`src/rtl/alureg_seq_if.sv`:
```
// Byte-stream handshake between the bus interface unit (master) and alureg_seq (slave).
interface alureg_seq_if #(
    parameter int DATASIZE = 8
);
    logic [DATASIZE-1:0] in_data;
    logic                in_valid;
    logic                in_ready;

    modport master (output in_data, output in_valid, input in_ready);
    modport slave  (input in_data, input in_valid, output in_ready);
endinterface

```
`src/rtl/alureg_seq.sv`:
```
// Self-sequencing 8085-style register file and ALU: decodes MOV/MVI/ALU/HLT from a byte stream.
// state | meaning
// FETCH | waiting for a code byte
// DATA  | waiting for the immediate byte
// READ  | latch operand (register or immediate) into temp
// WRITE | write destination (and F for ALU ops)
// HALT  | stopped until reset
module alureg_seq #(
    parameter int DATASIZE = 8,
    parameter int INSTSIZE = 8
) (
    input  logic                clk,
    input  logic                rst,
    alureg_seq_if.slave         bus,
    output logic                busy,
    output logic                done,
    output logic                err,
    output logic                halted,
    output logic [INSTSIZE-1:0] inst_q,
    input  logic [2:0]          dbg_sel,
    output logic [DATASIZE-1:0] dbg_data
);
    typedef enum logic [2:0] {S_FETCH, S_DATA, S_READ, S_WRITE, S_HALT} state_t;

    localparam logic [2:0] REG_F = 3'd6;
    localparam logic [2:0] REG_A = 3'd7;
    localparam logic [2:0] OP_CMP = 3'b111;

    state_t               state_q, state_d;
    logic [INSTSIZE-1:0]  inst_d;
    logic [DATASIZE-1:0]  temp_q, temp_d;
    logic [DATASIZE-1:0]  regs_q [8];
    logic [DATASIZE-1:0]  regs_d [8];
    logic                 done_q, done_d;
    logic                 err_q, err_d;
    logic                 in_ready_c;

    logic [7:0]           code;
    logic                 accept;
    logic                 code_ok;
    logic [2:0]           op, src, dst;
    logic                 cin;
    logic [DATASIZE:0]    sum;
    logic [4:0]           nib;
    logic [DATASIZE-1:0]  alu_res;
    logic [DATASIZE-1:0]  flags;

    assign code    = bus.in_data[7:0];
    assign accept  = bus.in_valid && in_ready_c;
    assign code_ok = code[7] ^ code[6];
    assign op      = inst_q[5:3];
    assign dst     = inst_q[5:3];
    assign src     = inst_q[2:0];

    always_ff @(posedge clk or posedge rst) begin
        if (rst) begin
            state_q <= S_FETCH;
            inst_q  <= '0;
            temp_q  <= '0;
            done_q  <= 1'b0;
            err_q   <= 1'b0;
            for (int i = 0; i < 8; i++) regs_q[i] <= '0;
        end else begin
            state_q <= state_d;
            inst_q  <= inst_d;
            temp_q  <= temp_d;
            done_q  <= done_d;
            err_q   <= err_d;
            for (int i = 0; i < 8; i++) regs_q[i] <= regs_d[i];
        end
    end

    always_comb begin
        state_d = state_q;
        case (state_q)
            S_FETCH: begin
                if (accept && code_ok) begin
                    if (code == 8'h76)          state_d = S_HALT;
                    else if (code[2:0] == 3'b110) state_d = S_DATA;
                    else                        state_d = S_READ;
                end
            end
            S_DATA:  if (accept) state_d = S_READ;
            S_READ:  state_d = S_WRITE;
            S_WRITE: state_d = S_FETCH;
            S_HALT:  state_d = S_HALT;
            default: state_d = S_FETCH;
        endcase
    end

    always_comb begin
        in_ready_c = 1'b0;
        busy       = 1'b0;
        halted     = 1'b0;
        case (state_q)
            S_FETCH: in_ready_c = 1'b1;
            S_DATA: begin
                in_ready_c = 1'b1;
                busy       = 1'b1;
            end
            S_READ, S_WRITE: busy = 1'b1;
            S_HALT:  halted = 1'b1;
            default: in_ready_c = 1'b0;
        endcase
    end

    // Borrow/carry falls out of the extra top bit for both add and subtract.
    always_comb begin
        cin = (op == 3'b001 || op == 3'b011) ? regs_q[REG_F][0] : 1'b0;
        sum = '0;
        nib = '0;
        case (op)
            3'b000, 3'b001: begin
                sum = {1'b0, regs_q[REG_A]} + {1'b0, temp_q} + {{DATASIZE{1'b0}}, cin};
                nib = {1'b0, regs_q[REG_A][3:0]} + {1'b0, temp_q[3:0]} + {4'b0, cin};
            end
            3'b010, 3'b011, 3'b111: begin
                sum = {1'b0, regs_q[REG_A]} - {1'b0, temp_q} - {{DATASIZE{1'b0}}, cin};
                nib = {1'b0, regs_q[REG_A][3:0]} - {1'b0, temp_q[3:0]} - {4'b0, cin};
            end
            3'b100:  sum = {1'b0, regs_q[REG_A] & temp_q};
            3'b101:  sum = {1'b0, regs_q[REG_A] ^ temp_q};
            default: sum = {1'b0, regs_q[REG_A] | temp_q};
        endcase
        alu_res  = sum[DATASIZE-1:0];
        flags    = '0;
        flags[7] = alu_res[DATASIZE-1];
        flags[6] = (alu_res == '0);
        flags[4] = nib[4];
        flags[2] = ~^alu_res[7:0];
        flags[0] = sum[DATASIZE];
    end

    always_comb begin
        inst_d = inst_q;
        temp_d = temp_q;
        done_d = 1'b0;
        err_d  = 1'b0;
        for (int i = 0; i < 8; i++) regs_d[i] = regs_q[i];
        case (state_q)
            S_FETCH: begin
                if (accept) begin
                    inst_d = code[INSTSIZE-1:0];
                    err_d  = !code_ok;
                end
            end
            S_DATA:  if (accept) temp_d = bus.in_data;
            S_READ:  temp_d = (src == 3'b110) ? temp_q : regs_q[src];
            S_WRITE: begin
                done_d = 1'b1;
                if (inst_q[7:6] == 2'b01) begin
                    regs_d[dst] = temp_q;
                end else begin
                    regs_d[REG_F] = flags;
                    if (op != OP_CMP) regs_d[REG_A] = alu_res;
                end
            end
            default: inst_d = inst_q;
        endcase
    end

    assign bus.in_ready = in_ready_c;
    assign done         = done_q;
    assign err          = err_q;
    assign dbg_data     = regs_q[dbg_sel];
endmodule

```
`src/flat_wrapper.sv`:
```
// flat-port wrapper written by rule: the top's interface ports become plain ports
module alureg_seq_flat 
#(
    parameter int DATASIZE = 8,
    parameter int INSTSIZE = 8
)
  (clk, rst, busy, done, err, halted, inst_q, dbg_sel, dbg_data, bus_in_data, bus_in_valid, bus_in_ready);
  alureg_seq_if #(.DATASIZE(DATASIZE)) bus_i ();
  input  logic clk;
  input  logic rst;
  output logic busy;
  output logic done;
  output logic err;
  output logic halted;
  output logic [INSTSIZE-1:0] inst_q;
  input  logic [2:0] dbg_sel;
  output logic [DATASIZE-1:0] dbg_data;
  input wire logic [$bits(bus_i.in_data)-1:0] bus_in_data;
  input wire logic [$bits(bus_i.in_valid)-1:0] bus_in_valid;
  output wire logic [$bits(bus_i.in_ready)-1:0] bus_in_ready;
  assign bus_i.in_data = bus_in_data;
  assign bus_i.in_valid = bus_in_valid;
  assign bus_in_ready = bus_i.in_ready;
  alureg_seq #(.DATASIZE(DATASIZE), .INSTSIZE(INSTSIZE)) u_core (.clk(clk), .rst(rst), .bus(bus_i), .busy(busy), .done(done), .err(err), .halted(halted), .inst_q(inst_q), .dbg_sel(dbg_sel), .dbg_data(dbg_data));
endmodule
```
`config.mk`:
```
export PLATFORM = asap7
export DESIGN_NAME = alureg_seq_flat
export DESIGN_NICKNAME = d
export VERILOG_FILES = /design/src/rtl/alureg_seq_if.sv /design/src/rtl/alureg_seq.sv /design/src/flat_wrapper.sv
export SDC_FILE = /design/constraint.sdc
export NUM_CORES = 1
export LEC_CHECK = 0
export ABC_AREA = 1
export ABC_CLOCK_PERIOD_IN_PS = 595
export BUFFER_PORTS_ARGS = -buffer_cell BUFx4_ASAP7_75t_R
export CAP_MARGIN = 20
export CORE_MARGIN = 0.75
export CORE_UTILIZATION = 49
export CORNER = WC
export DETAILED_ROUTE_END_ITERATION = 10
export GPL_TIMING_DRIVEN = 1
export HOLD_SLACK_MARGIN = 8.0
export PLACE_DENSITY = 0.74
export SLEW_MARGIN = 20
export SYNTH_ARGS = -nofsm -noshare
export SYNTH_HDL_FRONTEND = slang
export SYNTH_SLANG_ARGS = --single-unit
```
`constraint.sdc`:
```
# times in ps, capacitances in fF
create_clock -name clk -period 595 [get_ports clk]
set_clock_uncertainty 15 [all_clocks]
set_input_delay 29.75 -clock clk [delete_from_list [all_inputs] [get_ports clk]]
set_output_delay 29.75 -clock clk [all_outputs]
set_load 1 [all_outputs]
```
==> results of run 1 <==
layout make-up:
cell class | count | area, um2
tie | 85 | 3.72
fill | 1116 | 84.1
clock inverter | 4 | 0.350
sequential | 85 | 32.2
tap | 104 | 3.03
multi-input combinational | 565 | 57.1
clock buffer | 12 | 1.47
timing repair buffer | 159 | 13.0
inverter | 108 | 5.16
cells by family (layout without fill, tap and decap cells):
logic type | Yosys count | after routing | synth area share
AO/OA/AOI/OAI | 343 | 343 | 0.346
XOR/XNOR | 21 | 21 | 0.0341
adder cells (fa/ha/maj) | 6 | 6 | 0.0108
buffers and inverters | 166 | 283 | 0.106
flip-flops | 85 | 85 | 0.322
other | 1 | 85 | 0.000438
AND/OR/NAND/NOR | 195 | 195 | 0.180
sequential cells by signal (all words and copies together), names as in the netlist:
signal	count
u_core.regs_q	64
u_core.inst_q	8
u_core.temp_q	8
u_core.state_q	3
u_core.done	1
u_core.err	1
timing repair:
item,4_1_cts,5_1_grt
pin swaps,9,19
hold endpoints to repair,62,3
setup buffers,10,4
hold buffers,13,3
resized for setup,6,2
endpoints found under the setup margin,7,10
cells in the mapped netlist (all sizes together), types with 5 or more instances:
library cell and number:
AO21 197, INV 108, NOR2 100, DFFASRHQN 85, BUF 58, OA21 49, NAND2 38, OAI21 35
AND2 27, AOI22 23, AOI21 22, XOR2 16, AND3 14, OR3 10, XNOR2 5
critical path, stage by stage, from the launching register on:
cell and delay [ps]:
DFFASRHQNx1 106, BUFx6f 40, XNOR2x1 35, OAI21x1 34, AO21x1 42, FAx1 74, NOR2x1 27, AO21x1 39
AOI21x1 27, NAND2x2 20, XOR2x1 43, XOR2x2 61, OAI21x1 21, AOI21x1 21, OAI21x1 19, AOI21x1 19
routing by layer:
metal,track usage,vias to the layer above
M1,-,3009
M2,0.290,4384
M3,0.244,583
M4,0.0335,33
M5,0.0110,0
M6,0,0
M7,0,-
stage by stage:
| stage | hold slack [ps] | total power [uW] |
|---|---|---|
| after CTS | 8.46 | 1380 |
| after floorplan | 17.5 | 1100 |
| after global routing | 10.0 | 1460 |
| after global placement | 63.9 | 1270 |
| after detailed placement | 64.7 | 1280 |
| final | 14.7 | 1400 |
power by group through the flow:
stage / Sequential [uW] / Clock, uW / Combinational [uW]
global placement: 261 / 0 / 1010
global route: 262 / 89.8 / 1100
detailed placement: 262 / 0 / 1020
finish: 257 / 85.6 / 1060
floorplan: 247 / 0 / 848
CTS: 257 / 85.8 / 1040
worst min path at each step:
stage              startpoint                       endpoint  slack (ps)  cells after the start
2_1_floorplan    bus_in_valid           u_core.err$_DFF_PP0_          17                      1
3_5_place_dp     bus_in_valid           u_core.err$_DFF_PP0_          65                      2
6_report       bus_in_data[5]   u_core.inst_q[5]$_DFFE_PP0P_          15                      5
4_1_cts          bus_in_valid  u_core.state_q[0]$_DFFE_PP0P_           8                      5
5_1_grt        bus_in_data[3]   u_core.inst_q[3]$_DFFE_PP0P_          10                      5
3_3_place_gp     bus_in_valid           u_core.err$_DFF_PP0_          64                      2
==> metrics.yaml, run 1 <==
r2r_start: "u_core.temp_q[0]$_DFFE_PP0P_"
syn_inst: 817
setup_viol: 8
worst_ep_required_time_ps: 648
remaining_drc_errors: 0
worst_pin_slew_ps: 239
synth_flop_cell: "DFFASRHQNx1"
drive_above_1_share: 0.297
via_per_inst: 7.14
grt_max_degree: 45
vias: 8009
crit_start: "u_core.temp_q[0]$_DFFE_PP0P_"
cts_tree: "done"
clkTransAtPathRegs_ps: 40
grtUsageTotal: 0.119
insertion_delay_ps: 98
p_int_uw: 740
dp_hpwl_um: 1780
period_needed_ps: 675
io_buffer_count: 34
start_util: 0.499
drt-pass1-iter-count: 4
fin_ws_ps: -79.7
topRoutingLayerUsed: "M5"
place_area_um2: 112
yosysWarnings: 1
yosysTopAreaCellShare: 0.322
mostFrequentLayoutCell: "AO21x1"
boundaryPins: 35
syn-mean-instance-area_um2: 0.122
syn_to_final_growth_pct: 16.2
crit_path_start_kind: "register"
layout.cells.non_filler: 1122
critPathMaxFanout: 5
end_kind: "register"
yosys.area.top_type: "DFFASRHQNx1"
cts_buffer_depth: 2
yosysUniqueCellTypes: 43
cp-endpoint: "u_core.regs_q[10]$_DFFE_PP0P_"
irDropWorstVdd_v: 0.00459
drt_iter0_drc: 147
clock-sinks: 85
final_util: 0.580
p_comb_frac: 0.755
hold_class: "input port to register"
wirelength_um: 2370
wl_m3_um: 1200
fin_setup_tns_ps: -343
slew_violations: 0
r2r_setup_slack_ps: -80
post-route-period-util: 1.13
wl_m2_um: 801
switchingPower_uw: 657
cts_root_buf: "BUFx4"
max_freq_ghz: 1.48
post_drt_wl_per_cell_um: 2.11
ant_nets: 0
dieArea_um2: 249
p_leak_uw: 1.20
switching_share: 0.470
fp-row-count: 52
n_antenna_cell: 0
first_global_vias: 6941
h-tree-depth: 3
fin_nets: 1031
syn_area_um2: 99.9
violations: "setup timing"
final_area_um2: 116
floorplan.core_area_um2: 200
dieWidth_um: 15.8
hold_viol_final: 0
dp_slack_ps: -78.8
netlist_top_cells_area: "DFFASRHQNx1, AO21x1, NOR2x1, OA21x2, INVx1"
grt_pass1_wl_um: 3670
wl_m4_um: 338
placed_cells: 1077
p_per_area_nw_per_um2: 12000
synth_seq_area_share: 0.322
cap_violations: 0
routabilityCongestion: 0.621
rsz0062_at_grt: "yes"
overflow: 0
numCtsBuffers: 9
critPathArrivalTime_ps: 728
slew_headroom: 0.254
critPathKind: "register to register"
r2r-end: "u_core.regs_q[10]$_DFFE_PP0P_"
layout_common_cells: "AO21x1, BUFx2, NOR2x1, INVx1"
p_seq_frac: 0.184
die_h_um: 15.8
ys_ff_latch: 85
clkPwrFrac: 0.061
async_flop_share: 1.00
outcome: "complete, but fails checks"
r2r_cells: 15
Note: power is estimated with default switching activity, not from simulation.
==> run 2, diff against run 1 <==
--- a/config.mk
+++ b/config.mk
@@ -15,6 +15,7 @@
 export DETAILED_ROUTE_END_ITERATION = 10
 export GPL_TIMING_DRIVEN = 1
 export HOLD_SLACK_MARGIN = 8.0
+export MAX_ROUTING_LAYER = M5
 export PLACE_DENSITY = 0.74
 export SLEW_MARGIN = 20
 export SYNTH_ARGS = -nofsm -noshare
==> metrics.yaml, run 2 (synthesis gave the netlist of run 1 again) <==
start_util: 0.499  # unchanged
via_per_inst: 7.11  # was 7.14
fillers: 1099  # was 1,116
grtUsageTotal: 0.156  # was 0.119
layout_common_cells: "AO21x1, BUFx2, NOR2x1, INVx1"  # unchanged
slew_headroom: 0.242  # was 0.254
vias: 7925  # was 8,009
critPathArrivalTime_ps: 721  # was 728 ps
drt-pass1-iter-count: 4  # unchanged
cts_buffer_depth: 2  # unchanged
die_h_um: 15.8  # unchanged
switching_share: 0.473  # was 0.470
p_leak_uw: 1.19  # was 1.20 uW
io_buffer_count: 34  # unchanged
boundaryPins: 35  # unchanged
outcome: "complete, but fails checks"  # unchanged
p_int_uw: 727  # was 740 uW
worst_pin_slew_ps: 242  # was 239 ps
insertion_delay_ps: 97  # was 98 ps
min_from: "bus_in_valid"  # was bus_in_data[5]
cap_violations: 0  # unchanged
grt_pass1_wl_um: 3690  # was 3670 um
critPathMaxFanout: 5  # unchanged
dp_hpwl_um: 1790  # was 1780 um
switchingPower_uw: 653  # was 657 uW
numCtsBuffers: 9  # unchanged
n_antenna_cell: 0  # unchanged
violations: "setup timing"  # unchanged
cts_tree: "done"  # unchanged
clkPwrFrac: 0.062  # was 0.061
syn_to_final_growth_pct: 15.6  # was 16.2%
floorplan.core_area_um2: 200  # unchanged
post_drt_wl_per_cell_um: 2.13  # was 2.11 um
layout.cells.non_filler: 1114  # was 1,122
r2r_start: "u_core.regs_q[0]$_DFFE_PP0P_"  # was u_core.temp_q[0]$_DFFE_PP0P_
placed_cells: 1077  # unchanged
critPathKind: "register to register"  # unchanged
dp_slack_ps: -78.0  # was -78.8 ps
p_per_area_nw_per_um2: 12000  # about the same
slowest_stage: "DFFASRHQNx1"  # unchanged
irDropWorstVdd_v: 0.00480  # was 0.00459 V
rsz0062_at_grt: "yes"  # unchanged
end_kind: "register"  # unchanged
clock-sinks: 85  # unchanged
period_needed_ps: 668  # was 675 ps
hold_class: "input port to register"  # unchanged
cts_root_buf: "BUFx4"  # unchanged
largest_register_ffs: 64  # unchanged
routabilityCongestion: 0.713  # was 0.621
p_seq_frac: 0.186  # was 0.184
setup_viol: 7  # was 8
first_global_vias: 6933  # was 6,941
fin_setup_tns_ps: -311  # was -343 ps
grt_max_degree: 45  # unchanged
remaining_drc_errors: 0  # unchanged
dieWidth_um: 15.8  # unchanged
fin_nets: 1023  # was 1,031
clkTransAtPathRegs_ps: 41  # was 40 ps
fp-row-count: 52  # unchanged
critPathMaxStageDelay_ps: 122  # was 106 ps
max_freq_ghz: 1.50  # was 1.48 GHz
hold_viol_final: 0  # unchanged
crit_start: "u_core.regs_q[0]$_DFFE_PP0P_"  # was u_core.temp_q[0]$_DFFE_PP0P_
wirelength_um: 2380  # was 2370 um
mostFrequentLayoutCell: "AO21x1"  # unchanged
worst_ep_required_time_ps: 648  # about the same
dieArea_um2: 249  # unchanged
fin_ws_ps: -72.7  # was -79.7 ps
drt_iter0_drc: 231  # was 147
ant_nets: 0  # unchanged
post-route-period-util: 1.12  # was 1.13
drive_above_1_share: 0.291  # was 0.297
p_comb_frac: 0.752  # was 0.755
overflow: 0  # unchanged
h-tree-depth: 3  # unchanged
worstPathCellList: "NOR2x1 -> INVx1 -> OAI21x1 -> BUFx2 -> NAND2x1 -> AND2x2 -> FAx1 -> AND2x2 -> OR3x1 -> OA211x2 -> NAND2x2 -> INVx2 -> XOR2x2 -> AOI21x1 -> OAI21x1 -> AOI21x1"  # was BUFx6f -> XNOR2x1 -> OAI21x1 -> AO21x1 -> FAx1 -> NOR2x1 -> AO21x1 -> AOI21x1 -> NAND2x2 -> XOR2x1 -> XOR2x2 -> OAI21x1 -> AOI21x1 -> OAI21x1 -> AOI21x1
top_register: "u_core.regs_q"  # unchanged
final_util: 0.577  # was 0.580
crit_path_start_kind: "register"  # unchanged
top_regs: "u_core.regs_q x64, u_core.inst_q x8, u_core.temp_q x8"  # unchanged
slew_violations: 0  # unchanged
[run 2: cell count changes in the layout (fill, tap and decap cells not counted), sizes merged]
cell,delta
BUF,-8
[run 2: power groups by stage]
stage                     Combinational [uW]  Sequential (uW)  Clock, uW
after CTS                               1030              257       85.9
after detailed placement                1020              261          0
final                                   1040              257       86.1
after global placement                  1010              261          0
after floorplan                          848              247          0
after global routing                    1090              261       90.2
[run 2: final cells by class]
| type | count | area [um2] | share of cell area |
|---|---|---|---|
| Clock buffer | 12 | 1.47 | 0.0127 |
| Clock inverter | 4 | 0.350 | 0.00303 |
| Inverter | 108 | 5.18 | 0.0448 |
| Multi-Input combinational cell | 565 | 57.2 | 0.495 |
| Sequential cell | 85 | 32.2 | 0.279 |
| Tap cell | 104 | 3.03 | 0.0263 |
| Tie cell | 85 | 3.72 | 0.0322 |
| Timing Repair Buffer | 151 | 12.4 | 0.107 |
[run 2: worst paths after layout]
check	end	slack [ps]	cells past startpoint
max in group asynchronous	u_core.regs_q[14]$_DFFE_PP0P_	360	6
min	u_core.state_q[0]$_DFFE_PP0P_	13	5
max	u_core.regs_q[10]$_DFFE_PP0P_	-73	16
min reg2reg	u_core.regs_q[15]$_DFFE_PP0P_	76	1
max reg2reg	u_core.regs_q[10]$_DFFE_PP0P_	-73	16
min in group asynchronous	u_core.err$_DFF_PP0_	34	5
[run 2: critical path: cells and delay by family, from the launching register on]
| family | cells | cell delay (ps) |
|---|---|---|
| buffers and inverters | 3 | 75 |
| and+or+nand+nor | 6 | 203 |
| DFF | 1 | 122 |
| xor gates and xnor gates | 1 | 41 |
| AOI/OAI and AO/OA | 5 | 144 |
| adders and majority gates | 1 | 37 |
[run 2: per-layer routing]
metal	wire (um)	global-route usage	up-vias
M2	831	0.291	4321
M1	-	-	2993
M4	325	0.0330	35
M6	0	-	0
M5	29	0.0118	0
M7	0	-	-
M3	1190	0.246	576
[run 2: stage by stage]
stage | instance area, um2 | total power, uW | hold slack [ps]
after global routing | 116 | 1440 | 8.17
after floorplan | 104 | 1100 | 17.5
after detailed placement | 112 | 1280 | 63.9
after CTS | 115 | 1370 | 9.45
after global placement | 112 | 1270 | 63.8
final | 116 | 1380 | 13.3
[run 2: what timing repair did]
item,4_1_cts,5_1_grt
setup buffers,4,3
setup endpoints to repair,7,8
hold endpoints to repair,62,3
resized for setup,2,5
hold buffers,13,1
pin swaps,8,15
